Note: the PDK is modified. The flow below ran on IHP SG13G2 with a modified .lib file, in which the cells' delays, pin capacitances and power were randomly rescaled. The results are therefore not those of the original IHP SG13G2. The other PDK files (.lef, .gds, wire RC) are unchanged.

==> src/rtl/adder16_arbiter_pkg.sv <==
// adder16_arbiter_pkg: shared widths and FSM states for the adder arbiter
package adder16_arbiter_pkg;
  localparam int DW = 16;
  localparam int NUM_REQ = 4;
  localparam int PTR_W = 2;
  typedef enum logic [1:0] {IDLE, ADD, RESP} state_e;
endpackage

==> src/rtl/adder16_arbiter_adder16.sv <==
// adder16: 16-bit modular ripple adder, carry-out is never formed
module adder16 (
  input  logic [15:0] a_i,
  input  logic [15:0] b_i,
  output logic [15:0] sum_o
);
  logic [15:0] c;
  assign c[0] = 1'b0;
  for (genvar i = 1; i < 16; i++) begin : g_carry
    assign c[i] = (a_i[i-1] & b_i[i-1]) | (c[i-1] & (a_i[i-1] ^ b_i[i-1]));
  end
  assign sum_o = a_i ^ b_i ^ c;
endmodule

==> src/rtl/adder16_arbiter.sv <==
// adder16_arbiter: round-robin sharing of one ripple adder among four requesters
module adder16_arbiter
  import adder16_arbiter_pkg::*;
#(
  parameter int NUM_REQ = 4,
  parameter int DW = 16
) (
  input  logic                  clk,
  input  logic                  rst_n,
  input  logic [NUM_REQ-1:0]    req_valid,
  input  logic [NUM_REQ*DW-1:0] req_a,
  input  logic [NUM_REQ*DW-1:0] req_b,
  output logic [NUM_REQ-1:0]    req_ready,
  output logic                  rsp_valid,
  input  logic                  rsp_ready,
  output logic [PTR_W-1:0]      rsp_id,
  output logic [DW-1:0]         rsp_sum,
  output logic                  busy,
  output logic [15:0]           done_cnt
);
  state_e state_q, state_d;
  logic [PTR_W-1:0] ptr_q, ptr_d, id_q, id_d, win, idx;
  logic [DW-1:0] a_q, a_d, b_q, b_d, sum_q, sum_d, sum_w;
  logic [15:0] cnt_q, cnt_d;
  logic found;

  adder16 u_add (.a_i(a_q), .b_i(b_q), .sum_o(sum_w));

  always_comb begin
    state_d = state_q;
    ptr_d = ptr_q;
    id_d = id_q;
    a_d = a_q;
    b_d = b_q;
    sum_d = sum_q;
    cnt_d = cnt_q;
    req_ready = '0;
    found = 1'b0;
    win = ptr_q;
    idx = ptr_q;
    // first valid requester at or after ptr, wrapping modulo NUM_REQ
    for (int k = 0; k < NUM_REQ; k++) begin
      idx = ptr_q + PTR_W'(k);
      if (!found && req_valid[idx]) begin
        found = 1'b1;
        win = idx;
      end
    end
    case (state_q)
      IDLE: if (found) begin
        req_ready[win] = 1'b1;
        a_d = req_a[DW*win +: DW];
        b_d = req_b[DW*win +: DW];
        id_d = win;
        ptr_d = win + 1'b1;
        state_d = ADD;
      end
      ADD: begin
        sum_d = sum_w;
        state_d = RESP;
      end
      RESP: if (rsp_ready) begin
        cnt_d = cnt_q + 16'd1;
        state_d = IDLE;
      end
      default: state_d = IDLE;
    endcase
  end

  always_ff @(posedge clk or negedge rst_n) begin
    if (!rst_n) begin
      state_q <= IDLE;
      ptr_q <= '0;
      id_q <= '0;
      a_q <= '0;
      b_q <= '0;
      sum_q <= '0;
      cnt_q <= '0;
    end else begin
      state_q <= state_d;
      ptr_q <= ptr_d;
      id_q <= id_d;
      a_q <= a_d;
      b_q <= b_d;
      sum_q <= sum_d;
      cnt_q <= cnt_d;
    end
  end

  assign rsp_valid = state_q == RESP;
  assign rsp_id = id_q;
  assign rsp_sum = sum_q;
  assign busy = state_q != IDLE;
  assign done_cnt = cnt_q;
endmodule

==> config.mk <==
export PLATFORM = ihp-sg13g2
export DESIGN_NAME = adder16_arbiter
export DESIGN_NICKNAME = d
export VERILOG_FILES = /design/src/rtl/adder16_arbiter_pkg.sv /design/src/rtl/adder16_arbiter_adder16.sv /design/src/rtl/adder16_arbiter.sv
export SDC_FILE = /design/constraint.sdc
export NUM_CORES = 1
export LEC_CHECK = 0
export BUFFER_PORTS_ARGS = -buffer_cell sg13g2_buf_4
export CAP_MARGIN = 20
export CORE_ASPECT_RATIO = 0.7
export CORE_MARGIN = 20
export CORE_UTILIZATION = 35
export CTS_BUF_LIST = sg13g2_buf_4 sg13g2_buf_8
export CTS_CLUSTER_SIZE = 8
export DETAILED_ROUTE_END_ITERATION = 10
export GPL_TIMING_DRIVEN = 0
export LIB_FILES = /design/modified/sg13g2_stdcell_typ_1p20V_25C.lib
export PLACE_DENSITY = 0.71
export SYNTH_ARGS = -nofsm -noshare
export SYNTH_HDL_FRONTEND = slang
export SYNTH_SLANG_ARGS = --single-unit
==> constraint.sdc <==
create_clock -name clk -period 1.7 [get_ports clk]
set_input_delay 0.255 -clock clk [delete_from_list [all_inputs] [get_ports clk]]
set_output_delay 0.255 -clock clk [all_outputs]
set_load 0.005 [all_outputs]
==> ihp-sg13g2_excerpts/config.mk <==
# Some lines of ihp-sg13g2/config.mk
# A value set with ?= is a default, which the design's own settings replace.
export DONT_USE_CELLS += \
sg13g2_lgcp_1 \
sg13g2_sighold \
sg13g2_slgcp_1 \
sg13g2_dfrbp_2
export CORE_MARGIN ?= 17.5
export PLACE_DENSITY ?= 0.65
export MIN_ROUTING_LAYER    ?= Metal2
export MAX_ROUTING_LAYER    ?= Metal5
==> ihp-sg13g2_excerpts/tech.lef <==
# Some lines of ihp-sg13g2/lef/sg13g2_tech.lef
LAYER Metal2
  TYPE ROUTING ;
  DIRECTION VERTICAL ;
  PITCH 0.48 ;
  WIDTH 0.20 ;
END Metal2
LAYER Metal3
  TYPE ROUTING ;
  DIRECTION HORIZONTAL ;
  PITCH 0.42 ;
  WIDTH 0.20 ;
END Metal3
LAYER Metal4
  TYPE ROUTING ;
  DIRECTION VERTICAL ;
  PITCH 0.48 ;
  WIDTH 0.20 ;
END Metal4
LAYER Metal5
  TYPE ROUTING ;
  DIRECTION HORIZONTAL ;
  PITCH 0.42 ;
  WIDTH 0.20 ;
END Metal5
# Some lines of ihp-sg13g2/lef/sg13g2_stdcell.lef
SITE CoreSite
  CLASS CORE ;
  SIZE 0.48 BY 3.78 ;
END CoreSite
==> ihp-sg13g2_excerpts/setRC.tcl <==
# Some lines of ihp-sg13g2/setRC.tcl
# kohm/um and pF/um, for estimates until the routed wires are extracted.
set_layer_rc -layer Metal2 -resistance 2.53519E-03 -capacitance 1.69121E-04
set_layer_rc -layer Metal3 -resistance 1.54329E-03 -capacitance 1.82832E-04
set_layer_rc -layer Metal4 -resistance 6.31424E-04 -capacitance 1.66454E-04
set_layer_rc -layer Metal5 -resistance 6.84051E-04 -capacitance 8.57431E-05
set_wire_rc -signal -resistance 2.07259E-03 -capacitance 1.73072E-04
set_wire_rc -clock -resistance 2.48603E-03 -capacitance 1.44812E-04
==> ihp-sg13g2_excerpts/modified/cells.lib <==
/* modified .lib: these are not the original PDK's values */
/* Excerpt of the modified library that the flow read. Cells: for some kinds of gate, the type with
   the most total area after synthesis of the first run. It also covers part of the worst setup path
   after layout of the first run. Some of that path's arcs have their delay table, with only the
   index points near the path's slews and loads. Where several tables fit an arc's edges, the
   slowest sets its delay; tables that set no delay on this path are left out. The other tables are
   samples, cut to their first index points. Everything else is left out. */
/* /design/modified/sg13g2_stdcell_typ_1p20V_25C.lib (modified) */
library (sg13g2_stdcell_typ_1p20V_25C) {
  delay_model : table_lookup;
  capacitive_load_unit (1,pf);
  leakage_power_unit : "1pW";
  time_unit : "1ns";
  voltage_unit : "1V";
  input_threshold_pct_fall : 50;
  input_threshold_pct_rise : 50;
  nom_voltage : 1.2;
  output_threshold_pct_fall : 50;
  output_threshold_pct_rise : 50;
  slew_lower_threshold_pct_fall : 20;
  slew_lower_threshold_pct_rise : 20;
  slew_upper_threshold_pct_fall : 80;
  slew_upper_threshold_pct_rise : 80;
  power_lut_template (POWER_7x7ds1) {
    variable_1 : input_transition_time;
    variable_2 : total_output_net_capacitance;
  }
  lu_table_template (TIMING_DELAY_7x7ds1) {
    variable_1 : input_net_transition;
    variable_2 : total_output_net_capacitance;
  }
  power_lut_template (passive_POWER_7x1ds1) {
    variable_1 : input_transition_time;
  }
  cell (sg13g2_a21oi_1) {
    area : 9.072;
    cell_leakage_power : 104.174;
    pin (Y) {
      direction : "output";
      function : "!((A1*A2)+B1)";
      max_capacitance : 0.3;
      timing () {
        related_pin : "A1";
        timing_sense : negative_unate;
        timing_type : combinational;
        cell_rise (TIMING_DELAY_7x7ds1) {
          index_1 ("0.0186, 0.0966");
          index_2 ("0.001, 0.0234, 0.039");
          values ( \
            "0.0342444, 0.130453, 0.196177", \
            "0.0530329, 0.154148, 0.220182" \
          );
        }
      }
    }
    pin (A1) {
      direction : "input";
      capacitance : 0.00198919;
    }
    pin (A2) {
      direction : "input";
      capacitance : 0.00201266;
    }
    pin (B1) {
      direction : "input";
      capacitance : 0.00189967;
    }
  }
  cell (sg13g2_and2_1) {
    area : 9.072;
    cell_leakage_power : 261.459;
    pin (X) {
      direction : "output";
      function : "(A*B)";
      max_capacitance : 0.3;
      timing () {
        related_pin : "A";
        timing_sense : positive_unate;
        timing_type : combinational;
        cell_rise (TIMING_DELAY_7x7ds1) {
          index_1 ("0.0186, 0.0966");
          index_2 ("0.001, 0.0234, 0.039");
          values ( \
            "0.0411044, 0.0837508, 0.110847", \
            "0.0610621, 0.104312, 0.131361" \
          );
        }
      }
    }
    pin (A) {
      direction : "input";
      capacitance : 0.0019832;
    }
    pin (B) {
      direction : "input";
      capacitance : 0.00197817;
    }
  }
  cell (sg13g2_buf_1) {
    area : 7.2576;
    cell_leakage_power : 126.865;
    pin (X) {
      direction : "output";
      function : "A";
      max_capacitance : 0.3;
    }
    pin (A) {
      direction : "input";
      capacitance : 0.00167491;
    }
  }
  cell (sg13g2_buf_4) {
    area : 14.5152;
    pin (X) {
      direction : "output";
      function : "A";
      max_capacitance : 1.2;
      timing () {
        related_pin : "A";
        timing_sense : positive_unate;
        timing_type : combinational;
        cell_rise (TIMING_DELAY_7x7ds1) {
          index_1 ("0.0186, 0.0966, 0.174");
          index_2 ("0.001, 0.0936");
          values ( \
            "0.0630678, 0.13036", \
            "0.10018, 0.168525", \
            "0.126441, 0.196987" \
          );
        }
      }
    }
    pin (A) {
      direction : "input";
      capacitance : 0.00273959;
    }
  }
  cell (sg13g2_dfrbpq_1) {
    area : 48.9888;
    cell_leakage_power : 673.881;
    pin (Q) {
      direction : "output";
      function : "IQ";
      max_capacitance : 0.3;
      timing () {
        related_pin : "CLK";
        timing_sense : non_unate;
        timing_type : rising_edge;
        cell_fall (TIMING_DELAY_7x7ds1) {
          index_1 ("0.0186, 0.0966");
          index_2 ("0.001, 0.0234");
          values ( \
            "0.120342, 0.163112", \
            "0.149677, 0.192545" \
          );
        }
      }
    }
    pin (CLK) {
      direction : "input";
      capacitance : 0.00227114;
      internal_power () {
        rise_power (passive_POWER_7x1ds1) {
          index_1 ("0.0186, 0.0966");
          values ( \
            "0.0101631, 0.00980766" \
          );
        }
      }
    }
    pin (D) {
      direction : "input";
      capacitance : 0.00116409;
    }
    pin (RESET_B) {
      direction : "input";
      capacitance : 0.00417106;
    }
    ff (IQ,IQN) {
      clear : "RESET_B'";
      clocked_on : "CLK";
      next_state : "D";
    }
  }
  cell (sg13g2_inv_1) {
    area : 5.4432;
    cell_leakage_power : 80.6441;
    pin (Y) {
      direction : "output";
      function : "!(A)";
      max_capacitance : 0.3;
      timing () {
        related_pin : "A";
        timing_sense : negative_unate;
        timing_type : combinational;
        cell_fall (TIMING_DELAY_7x7ds1) {
          index_1 ("0.0186, 0.0966");
          index_2 ("0.001, 0.0234, 0.039");
          values ( \
            "0.019685, 0.0714267, 0.105542", \
            "0.0392874, 0.116671, 0.153927" \
          );
        }
      }
    }
    pin (A) {
      direction : "input";
      capacitance : 0.00226529;
    }
  }
  cell (sg13g2_mux4_1) {
    area : 38.1024;
    cell_leakage_power : 850.904;
    pin (X) {
      direction : "output";
      function : "(A0*(!S0*!S1))+(A1*(S0*!S1))+(A2*(!S0*S1))+(A3*(S0*S1))";
      max_capacitance : 0.3;
      timing () {
        related_pin : "A0";
        timing_sense : positive_unate;
        timing_type : combinational;
        cell_rise (TIMING_DELAY_7x7ds1) {
          index_1 ("0.0186, 0.0966, 0.174");
          index_2 ("0.001, 0.0234");
          values ( \
            "0.0921203, 0.145507", \
            "0.114199, 0.167676", \
            "0.132662, 0.186775" \
          );
        }
      }
      internal_power () {
        related_pin : "S1";
        rise_power (POWER_7x7ds1) {
          index_1 ("0.0186, 0.0966, 0.174");
          index_2 ("0.001, 0.0234, 0.039");
          values ( \
            "0.00736211, 0.00765831, 0.00770356", \
            "0.00765257, 0.00801135, 0.00803491", \
            "0.0079218, 0.00819316, 0.00826444" \
          );
        }
      }
    }
    pin (A0) {
      direction : "input";
      capacitance : 0.00183638;
    }
    pin (A1) {
      direction : "input";
      capacitance : 0.00182143;
    }
    pin (A2) {
      direction : "input";
      capacitance : 0.00183549;
    }
    pin (A3) {
      direction : "input";
      capacitance : 0.00187625;
    }
    pin (S0) {
      direction : "input";
      capacitance : 0.00544419;
    }
    pin (S1) {
      direction : "input";
      capacitance : 0.00331191;
    }
  }
  cell (sg13g2_nand2_1) {
    area : 7.2576;
    cell_leakage_power : 76.3709;
    pin (Y) {
      direction : "output";
      function : "!(A*B)";
      max_capacitance : 0.3;
      timing () {
        related_pin : "A";
        timing_sense : negative_unate;
        timing_type : combinational;
        cell_fall (TIMING_DELAY_7x7ds1) {
          index_1 ("0.0186, 0.0966");
          index_2 ("0.001, 0.0234");
          values ( \
            "0.0274359, 0.112969", \
            "0.0481674, 0.150695" \
          );
        }
      }
    }
    pin (A) {
      direction : "input";
      capacitance : 0.00190471;
    }
    pin (B) {
      direction : "input";
      capacitance : 0.00196556;
    }
  }
  cell (sg13g2_nor2_1) {
    area : 7.2576;
    cell_leakage_power : 150.921;
    pin (Y) {
      direction : "output";
      function : "!(A+B)";
      max_capacitance : 0.3;
      timing () {
        related_pin : "B";
        timing_sense : negative_unate;
        timing_type : combinational;
        cell_rise (TIMING_DELAY_7x7ds1) {
          index_1 ("0.0186, 0.0966");
          index_2 ("0.001, 0.0234");
          values ( \
            "0.036507, 0.172921", \
            "0.0600678, 0.209284" \
          );
        }
      }
    }
    pin (A) {
      direction : "input";
      capacitance : 0.00209807;
    }
    pin (B) {
      direction : "input";
      capacitance : 0.00201415;
    }
  }
  cell (sg13g2_o21ai_1) {
    area : 9.072;
    cell_leakage_power : 167.165;
    pin (Y) {
      direction : "output";
      function : "!((A1+A2)*B1)";
      max_capacitance : 0.3;
      timing () {
        related_pin : "A2";
        timing_sense : negative_unate;
        timing_type : combinational;
        cell_fall (TIMING_DELAY_7x7ds1) {
          index_1 ("0.0186, 0.0966");
          index_2 ("0.001, 0.0234");
          values ( \
            "0.0322444, 0.109612", \
            "0.0513038, 0.138368" \
          );
        }
      }
      timing () {
        related_pin : "B1";
        timing_sense : negative_unate;
        timing_type : combinational;
        when : "(!A1 * A2)";
        cell_rise (TIMING_DELAY_7x7ds1) {
          index_1 ("0.0186, 0.0966, 0.174");
          index_2 ("0.001, 0.0234, 0.039");
          values ( \
            "0.0214933, 0.0851677, 0.128044", \
            "0.0409934, 0.12075, 0.164558", \
            "0.0512601, 0.150429, 0.197826" \
          );
        }
      }
    }
    pin (A1) {
      direction : "input";
      capacitance : 0.00259609;
    }
    pin (A2) {
      direction : "input";
      capacitance : 0.00257226;
    }
    pin (B1) {
      direction : "input";
      capacitance : 0.00247142;
    }
  }
  cell (sg13g2_or3_1) {
    area : 12.7008;
    cell_leakage_power : 202.392;
    pin (X) {
      direction : "output";
      function : "(A+B+C)";
      max_capacitance : 0.3;
      timing () {
        related_pin : "A";
        timing_sense : positive_unate;
        timing_type : combinational;
        cell_rise (TIMING_DELAY_7x7ds1) {
          index_1 ("0.0186, 0.0966");
          index_2 ("0.001, 0.0234");
          values ( \
            "0.0703665, 0.144095", \
            "0.114932, 0.18909" \
          );
        }
      }
    }
    pin (A) {
      direction : "input";
      capacitance : 0.00204944;
    }
    pin (B) {
      direction : "input";
      capacitance : 0.00199683;
    }
    pin (C) {
      direction : "input";
      capacitance : 0.00189843;
    }
  }
  cell (sg13g2_xnor2_1) {
    area : 14.5152;
    cell_leakage_power : 233.72;
    pin (Y) {
      direction : "output";
      function : "!(A^B)";
      max_capacitance : 0.3;
      timing () {
        related_pin : "A";
        timing_sense : non_unate;
        timing_type : combinational;
        cell_rise (TIMING_DELAY_7x7ds1) {
          index_1 ("0.0186, 0.0966, 0.174");
          index_2 ("0.001, 0.0234");
          values ( \
            "0.0456927, 0.156589", \
            "0.0688278, 0.18361", \
            "0.0831996, 0.206948" \
          );
        }
      }
      internal_power () {
        related_pin : "B";
        rise_power (POWER_7x7ds1) {
          index_1 ("0.0186, 0.0966, 0.174");
          index_2 ("0.001, 0.0234, 0.039");
          values ( \
            "0.0123297, 0.0122785, 0.0119988", \
            "0.0118071, 0.0120514, 0.0119921", \
            "0.0118157, 0.012073, 0.0119878" \
          );
        }
      }
    }
    pin (A) {
      direction : "input";
      capacitance : 0.00489096;
    }
    pin (B) {
      direction : "input";
      capacitance : 0.00442683;
    }
  }
}
(results with the modified .lib)
* Use of the excerpt's cells after synthesis of the first run
** Cells by type
- dfrbpq_1 :: number 70, total area 3429.2 µm²
- mux4_1 :: number 32, total area 1219.3 µm²
- xnor2_1 :: number 36, total area 522.5 µm²
- o21ai_1 :: number 35, total area 317.5 µm²
- buf_1 :: number 36, total area 261.3 µm²
- nand2_1 :: number 36, total area 261.3 µm²
- nor2_1 :: number 22, total area 159.7 µm²
- a21oi_1 :: number 12, total area 108.9 µm²
- and2_1 :: number 7, total area 63.5 µm²
- inv_1 :: number 11, total area 59.9 µm²
- or3_1 :: number 3, total area 38.1 µm²
- types not in the excerpt (22) :: number 109, total area 1451.4 µm²
- total :: number 409, total area 7892.5 µm²

* Slew, load and delay along the final worst setup path of the first run
Loads are pin plus wire capacitance. Wire resistance can move a delay away from a plain table lookup.
** Launch
- Path type :: flip-flop to output port
- Clock arrival at the launching flip-flop :: 0.1767 ns
** Arc by arc
- dfrbpq_1 :: arc CLK -> Q, edges rise -> fall, wire delay to the input 0.0000 ns, input transition 0.0221 ns, load 0.0018 pF, arc delay 0.1233 ns
- buf_1 :: arc A -> X, edges fall -> fall, wire delay to the input 0.0000 ns, input transition 0.0130 ns, load 0.0218 pF, arc delay 0.0901 ns
- nor2b_1 :: arc A -> Y, edges fall -> rise, wire delay to the input 0.0003 ns, input transition 0.0669 ns, load 0.0062 pF, arc delay 0.0843 ns
- o21ai_1 :: arc A2 -> Y, edges rise -> fall, wire delay to the input 0.0001 ns, input transition 0.0768 ns, load 0.0104 pF, arc delay 0.0818 ns
- o21ai_1 :: arc B1 -> Y, edges fall -> rise, wire delay to the input 0.0002 ns, input transition 0.0672 ns, load 0.0060 pF, arc delay 0.0500 ns
- inv_1 :: arc A -> Y, edges rise -> fall, wire delay to the input 0.0001 ns, input transition 0.0774 ns, load 0.0030 pF, arc delay 0.0410 ns
- o21ai_1 :: arc A2 -> Y, edges fall -> rise, wire delay to the input 0.0000 ns, input transition 0.0265 ns, load 0.0028 pF, arc delay 0.0606 ns
- buf_2 :: arc A -> X, edges rise -> rise, wire delay to the input 0.0000 ns, input transition 0.0529 ns, load 0.0214 pF, arc delay 0.0924 ns
- buf_4 :: arc A -> X, edges rise -> rise, wire delay to the input 0.0001 ns, input transition 0.0482 ns, load 0.0480 pF, arc delay 0.1107 ns
- buf_1 :: arc A -> X, edges rise -> rise, wire delay to the input 0.0010 ns, input transition 0.0561 ns, load 0.0158 pF, arc delay 0.0971 ns
- buf_2 :: arc A -> X, edges rise -> rise, wire delay to the input 0.0002 ns, input transition 0.0646 ns, load 0.0378 pF, arc delay 0.1199 ns
- nand2_1 :: arc A -> Y, edges rise -> fall, wire delay to the input 0.0005 ns, input transition 0.0769 ns, load 0.0064 pF, arc delay 0.0668 ns
- nor2_1 :: arc B -> Y, edges fall -> rise, wire delay to the input 0.0000 ns, input transition 0.0512 ns, load 0.0035 pF, arc delay 0.0620 ns
- buf_4 :: arc A -> X, edges rise -> rise, wire delay to the input 0.0000 ns, input transition 0.0537 ns, load 0.0128 pF, arc delay 0.0884 ns
** At the end point
- Arrival :: 1.3477 ns
- Data required time :: 1.4450 ns
- Setup slack :: 0.0973 ns

(results with the modified .lib)
==> qor.txt, run 1 <==
CLOCK NETWORK
----------------------------------------------------------------------------------------
Clock latency on the worst-skew pair ......................................      0.18 ns
CTS clock-pin slew for the worst setup and hold paths .....................      0.02 ns
Htree depth ...............................................................            4
Hold_buf cts ..............................................................            0
TritonCTS clock tree ......................................................        built
Number of buffers created by CTS ..........................................           17
CTS root buffer ...........................................................        buf_8
Sinks on the clock net ....................................................           70
Maximum buffer depth of the clock tree ....................................            2

YOSYS
----------------------------------------------------------------------------------------
Net Count, Synth ..........................................................          544
Area contributors post-synth .............................................. dfrbpq_1 (43%), mux4_1 (15%), mux2_1 (7.4%)
Mean post-synth cell area .................................................    19.30 um2
Library cell with the highest instance count after synthesis ..............     dfrbpq_1
Prevailing post-synth register cell .......................................     dfrbpq_1
Flip-flop and latch count after synthesis .................................           70
Top cell type by total area after synthesis ...............................     dfrbpq_1
Gate Count Post-Synth .....................................................          409
Synthesized area .......................................................... 0.007893 mm2
Total of warnings raised by yosys .........................................            1
Fraction of synthesized cell area taken by the top area cell type .........       43.45%
Most common library cells after synthesis ................................. dfrbpq_1 (70), buf_1 (36), nand2_1 (36), xnor2_1 (36), o21ai_1 (35)
Yosys cell types ..........................................................           33
Sequential-to-total area share from yosys stat ............................       43.45%

SETUP PATH
----------------------------------------------------------------------------------------
Required time at the endpoint of the critical path ........................      1.44 ns
Capture point of the worst reg-to-reg path ................................       a_q[1]
Depth of the worst register-to-register path ..............................           11
List of cells traversed by the critical path .............................. buf_1 > nor2b_1 > o21ai_1 > o21ai_1 > inv_1 > o21ai_1 > buf_2 > buf_4 > buf_1 > buf_2 > nand2_1 > nor2_1 > buf_4
Number of cells on the critical path ......................................           13
Worst setup endpoint ...................................................... req_ready[2]
Worst setup startpoint ....................................................     ptr_q[1]
Master of the slowest instance on the critical path .......................     dfrbpq_1
Largest stage delay on the critical path ..................................      0.12 ns
Category of cells accounting for the largest share of critical-path delay . buffers and inverters
Critical-path maximum fanout ..............................................            8
Endpoint type of the worst setup path .....................................  output port
Critical path startpoint category .........................................     register
Startpoint of the worst-slack reg-to-reg timing path ......................     ptr_q[1]
Buf/Inv on CP .............................................................            7
R2r setup slk .............................................................      0.25 ns
Worst EP arrival ..........................................................      1.35 ns
Critical Setup Path Class .................................................   reg -> out
Most repeated library cell on the critical path ...........................      o21ai_1

RUN
----------------------------------------------------------------------------------------
Reported max-cap violation count ..........................................            0

TIMING
----------------------------------------------------------------------------------------
Slew Viols, Final .........................................................            0
Tightest Pin Transition ...................................................    0.3578 ns
Number of setup violations in the final report ............................            0
Worst Setup Slack, final ..................................................   0.09734 ns
Total count of hold-check failures in the final report ....................            0
Maximum operating frequency ...............................................    624.0 MHz
Shortest period the worst path allows .....................................     1.603 ns
Final clock period utilization by the worst path ..........................       94.27%
Number of max-fanout violations in the final report .......................            1
Clock Skew ................................................................  0.003360 ns
Worst relative slew slack .................................................       85.73%

LAYOUT
----------------------------------------------------------------------------------------
Number of nets in the layout ..............................................          763
Sequential cell area ...................................................... 0.003429 mm2
Fraction of layout cells with a size suffix above 1 .......................       32.39%
Number of fill cells in the layout ........................................         1174
Multi-input logic area .................................................... 0.004102 mm2
Number of antenna cells inserted ..........................................            0
Number of cells in the finished layout apart from fillers .................          636
Final Cell Area ...........................................................  0.01109 mm2
Post-synthesis to final-layout area growth ................................       40.46%

PLACE
----------------------------------------------------------------------------------------
DP Worst Slack ............................................................  -0.06877 ns
Routability congestion estimate ...........................................       0.6121
Number of port buffers ....................................................          173
Post-Place Cell Area ......................................................  0.01060 mm2
Cell count after placement ................................................          609
Post-DP HPWL ..............................................................     18400 um

GLOBAL ROUTE
----------------------------------------------------------------------------------------
Global Route Usage Sum ....................................................       7.867%
Wire length of the first global-routing pass ..............................     31330 um
Via count of the first global-routing pass ................................         4115
Aggregate global routing overflow .........................................            0
Pin count of the biggest net entering global routing ......................           17
Initial antenna violation count ...........................................            0

DRT
----------------------------------------------------------------------------------------
Vias/cell .................................................................        5.918
Average wire per cell in the routed design ................................     34.02 um
First-pass iteration count of the detailed router .........................            4
Final routed DRC violation total ..........................................            0
Number of violations reported at the end of detailed-routing iteration 0 ..          161
Count of vias placed by the detailed router ...............................         3764
Antenna viol nets, final ..................................................            0
Total Wirelength ..........................................................     21630 um

FLOORPLAN
----------------------------------------------------------------------------------------
Core area .................................................................  0.02166 mm2
Die Span Y ................................................................     165.6 um
Initial cell density of the core ..........................................       36.44%
Die extent in x ...........................................................     219.5 um
Die Outline Area ..........................................................  0.03636 mm2
Number of placement rows ..................................................           32
Taps Inserted .............................................................            0
Number of primary I/O pins ................................................          175

OUTCOME
----------------------------------------------------------------------------------------
Violated checks ........................................................... max-fanout violations
Outcome ................................................................... complete, but fails checks

POWER
----------------------------------------------------------------------------------------
Worst ir drop on vdd ......................................................     21.74 mV
Reported leakage power ....................................................     811.3 nW
Pwr/cell area ............................................................. 760.6 mW/mm2
Power, Total ..............................................................     8.432 mW

MIN PATH
----------------------------------------------------------------------------------------
Kind of path behind the tightest hold check ...............................   reg -> reg

-- registers in the layout, summed over array words and instances (netlist names) --
signal and count:
rsp_sum 16, state_q 2, done_cnt 16, rsp_id 2, ptr_q 2, a_q 16, b_q 16
-- final cells by class --
class                   instances  area share (%)
plain buffers                  40           2.831
clock buffers                  17           3.617
clock inverters                10          0.4910
inverters                      11          0.5401
multi-input cells             288           37.00
flip-flops and latches         70           30.93
repair buffers                200           24.58
-- metal layers --
layer / GRT usage (%) / up-vias / wire, um
Metal1: - / 1981 / -
Metal3: 13.55 / 59 / 10190
Metal2: 18.27 / 1722 / 11020
Metal4: 0.1076 / 2 / 420
Metal5: 0 / - / 6
-- how the worst min path moves through the flow --
stage	from	endpoint	slack, ns	depth (start not counted)
after detailed placement	done_cnt[15]	done_cnt[15]	0.21	1
final	done_cnt[15]	done_cnt[15]	0.21	1
after global placement	rsp_sum[3]	rsp_sum[3]	0.21	2
after CTS	rsp_ready	state_q[1]	0.20	2
after floorplan	done_cnt[15]	done_cnt[15]	0.21	1
after global routing	rsp_ready	state_q[1]	0.20	2
-- stage by stage --
step	TNS, ns	utilization, %	hold slack, ns
after floorplan	0	-	0.2055
after global placement	0	48.04	0.2088
after detailed placement	-0.3296	48.94	0.2075
after CTS	0	51.07	0.1961
after global routing	-0.02760	51.19	0.2004
final	0	51.19	0.2100
-- report_power, final --
part | total (mW) | switching (mW) | internal [mW]
Combinational | 4.19 | 1.69 | 2.50
Clock | 1.01 | 0.389 | 0.622
Sequential | 3.23 | 0.249 | 2.98
-- cell usage in the layout (no fill, tap or decap), types with 5 or more instances in the layout --
cell type / count
xnor2_1: 36
inv_1: 21
buf_1: 58
mux4_1: 32
a21o_1: 6
a21oi_1: 12
a221oi_1: 5
nor2_1: 22
nand2_1: 36
nor2b_1: 7
dfrbpq_1: 70
xor2_1: 9
buf_8: 18
buf_2: 6
o21ai_1: 35
nand3_1: 10
nand2b_1: 9
mux2_1: 32
buf_4: 175
and2_1: 7
-- logic make-up (layout without fill, tap and decap cells) --
family | after synthesis | count (layout) | share of synthesized area, %
flip-flops | 70 | 70 | 43.45
AND/OR/NAND/NOR | 117 | 117 | 12.92
multiplexers | 64 | 64 | 22.81
AO/OA/AOI/OAI | 62 | 62 | 7.837
buffers and inverters | 51 | 278 | 4.713
XOR/XNOR | 45 | 45 | 8.276
-- timing repair --
action | 4_1_cts | 5_1_grt
setup buffers | 0 | 0
gates resized for setup | 3 | 5
cloned | 0 | 0
setup endpoints to repair | 3 | 3
pin swaps | 0 | 0
Power figures use the tool's default switching activity.
==> inputs of run 2 (changes only) <==
Settings changed: BUFFER_PORTS_ARGS -buffer_cell sg13g2_buf_4 to default, DONT_BUFFER_PORTS from default to 1, PLACE_DENSITY 0.71 to 0.62.
(results with the modified .lib)
==> qor.txt, run 2 (synthesis gave the netlist of run 1 again) <==
LAYOUT
----------------------------------------------------------------------------------------
Commonest non-fill, non-tap cell in the layout ............................     dfrbpq_1
Number of antenna cells inserted ..........................................            0   unchanged
Final Cell Area ........................................................... 0.008495 mm2   -23%
Number of fill cells in the layout ........................................         1324   +13%
Number of cells in the finished layout apart from fillers .................          452   -29%
Post-synthesis to final-layout area growth ................................       7.632%
Fraction of layout cells with a size suffix above 1 .......................       7.301%   -25 points
Highest-count cells in the layout ignoring fill and taps .................. dfrbpq_1 (70), buf_1 (47), nand2_1 (36), xnor2_1 (36), o21ai_1 (35)
Number of nets in the layout ..............................................          579   -24%

SETUP PATH
----------------------------------------------------------------------------------------
Critical-path maximum fanout ..............................................            8   unchanged
Endpoint type of the worst setup path .....................................  output port
List of cells traversed by the critical path .............................. buf_1 > nand2_1 > a21oi_1 > nor2_1 > a221oi_1 > buf_2 > buf_4 > buf_1 > buf_2 > nand2_1 > nor2_1
Critical Setup Path Class .................................................   reg -> out
Critical path startpoint category .........................................     register
Largest stage delay on the critical path ..................................      0.15 ns   +0.03 ns
Master of the slowest instance on the critical path .......................        buf_2
Worst setup startpoint ....................................................     ptr_q[1]
Category of cells accounting for the largest share of critical-path delay . buffers and inverters
Startpoint of the worst-slack reg-to-reg timing path ......................     ptr_q[1]
Buf/Inv on CP .............................................................            5   -2
Worst EP arrival ..........................................................      1.41 ns   +0.06 ns
Required time at the endpoint of the critical path ........................      1.44 ns   about the same

GLOBAL ROUTE
----------------------------------------------------------------------------------------
Global Route Usage Sum ....................................................       7.167%   -0.70 points
Wire length of the first global-routing pass ..............................     27770 um   -11%
Via count of the first global-routing pass ................................         3389   -18%
Aggregate global routing overflow .........................................            0   unchanged
Initial antenna violation count ...........................................            0   unchanged
Pin count of the biggest net entering global routing ......................           71   +54

TIMING
----------------------------------------------------------------------------------------
Post-Route Hold Slack .....................................................    0.1394 ns   -0.07066 ns
Final clock period utilization by the worst path ..........................       98.03%   +3.8 points
Number of setup violations in the final report ............................            0   unchanged
Maximum operating frequency ...............................................    600.1 MHz   -3.8%
Shortest period the worst path allows .....................................     1.666 ns   +0.06377 ns
Tightest Pin Transition ...................................................    0.3337 ns   -0.02409 ns
Total Neg Setup Slack .....................................................         0 ns   unchanged
Slew Viols, Final .........................................................            0   unchanged
Total count of hold-check failures in the final report ....................            0   unchanged
Clock Skew ................................................................  0.003323 ns   -0.00003713 ns
Worst relative slew slack .................................................       86.69%   +0.96 points
Number of max-fanout violations in the final report .......................            1   unchanged

FLOORPLAN
----------------------------------------------------------------------------------------
Initial cell density of the core ..........................................       36.44%   unchanged
Number of placement rows ..................................................           32   unchanged
Die Span Y ................................................................     165.6 um   unchanged
Taps Inserted .............................................................            0   unchanged
Number of primary I/O pins ................................................          175   unchanged
Core area .................................................................  0.02166 mm2   unchanged
Die Outline Area ..........................................................  0.03636 mm2   unchanged
Die extent in x ...........................................................     219.5 um   unchanged

DRT
----------------------------------------------------------------------------------------
Vias/cell .................................................................        7.018   +19%
Number of violations reported at the end of detailed-routing iteration 0 ..          196   +22%
Total Wirelength ..........................................................     19860 um   -8.2%
Antenna viol nets, final ..................................................            0   unchanged
Final routed DRC violation total ..........................................            0   unchanged
Average wire per cell in the routed design ................................     43.93 um   +29%
First-pass iteration count of the detailed router .........................            4   unchanged
Count of vias placed by the detailed router ...............................         3172   -16%

CLOCK NETWORK
----------------------------------------------------------------------------------------
CTS clock-pin slew for the worst setup and hold paths .....................      0.02 ns   about the same
Number of buffers created by CTS ..........................................           17   unchanged
Hold_buf cts ..............................................................            0   unchanged
TritonCTS clock tree ......................................................        built
Maximum buffer depth of the clock tree ....................................            2   unchanged
CTS root buffer ...........................................................        buf_8
Htree depth ...............................................................            4   unchanged
Clock latency on the worst-skew pair ......................................      0.18 ns   about the same
Sinks on the clock net ....................................................           70   unchanged
Post-CTS Setup Inserts ....................................................            0   unchanged

MIN PATH
----------------------------------------------------------------------------------------
Origin of the worst min-delay path ........................................    rsp_ready
Kind of path behind the tightest hold check ...............................    in -> reg

OUTCOME
----------------------------------------------------------------------------------------
Violated checks ........................................................... max-fanout violations
Outcome ................................................................... complete, but fails checks

RUN
----------------------------------------------------------------------------------------
Reported max-cap violation count ..........................................            0   unchanged

PLACE
----------------------------------------------------------------------------------------
Number of port buffers ....................................................            0   -100%
Post-DP HPWL ..............................................................     16180 um   -12%
Cell count after placement ................................................          425   -30%
Post-Place Cell Area ...................................................... 0.008009 mm2   -24%
Routability congestion estimate ...........................................       0.6359   +3.9%

[run 2: layer usage]
layer   track usage, %  vias to the layer above  routed length (um)
Metal5               0                        -                   0
Metal4               0                        0                 380
Metal3           13.11                       73                9884
Metal2           15.77                     1488                9592
Metal1               -                     1611                   -
[run 2: final cells by class]
class	instances	area [um2]	share of cell area (%)
clock buffer	17	401.0	4.720
buffer	40	313.9	3.695
multi-input combinational	288	4102	48.29
inverter	11	59.88	0.7048
sequential	70	3429	40.37
clock inverter	10	54.43	0.6408
timing repair buffer	16	134.3	1.581
[run 2: per-stage QoR]
stage | utilization (%) | worst slack, ns
final | 39.23 | 0.03357
after global routing | 39.23 | -0.04011
after CTS | 39.11 | 0.02078
after detailed placement | 36.98 | -0.09959
after global placement | 36.44 | 0.2134
after floorplan | - | 0.4221
[run 2: path summary, 6_finish.rpt]
check | to | slack [ns] | depth (start not counted)
worst min-delay path | state_q[1] | 0.14 | 1
max in group asynchronous | done_cnt[1] | 1.49 | 0
worst min register to register | done_cnt[15] | 0.22 | 1
worst max-delay path | req_ready[1] | 0.03 | 11
worst max register to register | a_q[0] | 0.11 | 11
min in group asynchronous | b_q[6] | 0.17 | 0
[run 2: repair_timing]
| item | CTS | global route |
|---|---|---|
| gates cloned | 0 | 0 |
| gates resized for setup | 3 | 5 |
| setup endpoints to repair | 4 | 3 |
Power of run 2 is not shown: default switching activity piles up to over one toggle a cycle in this logic, so the estimate is an artifact.
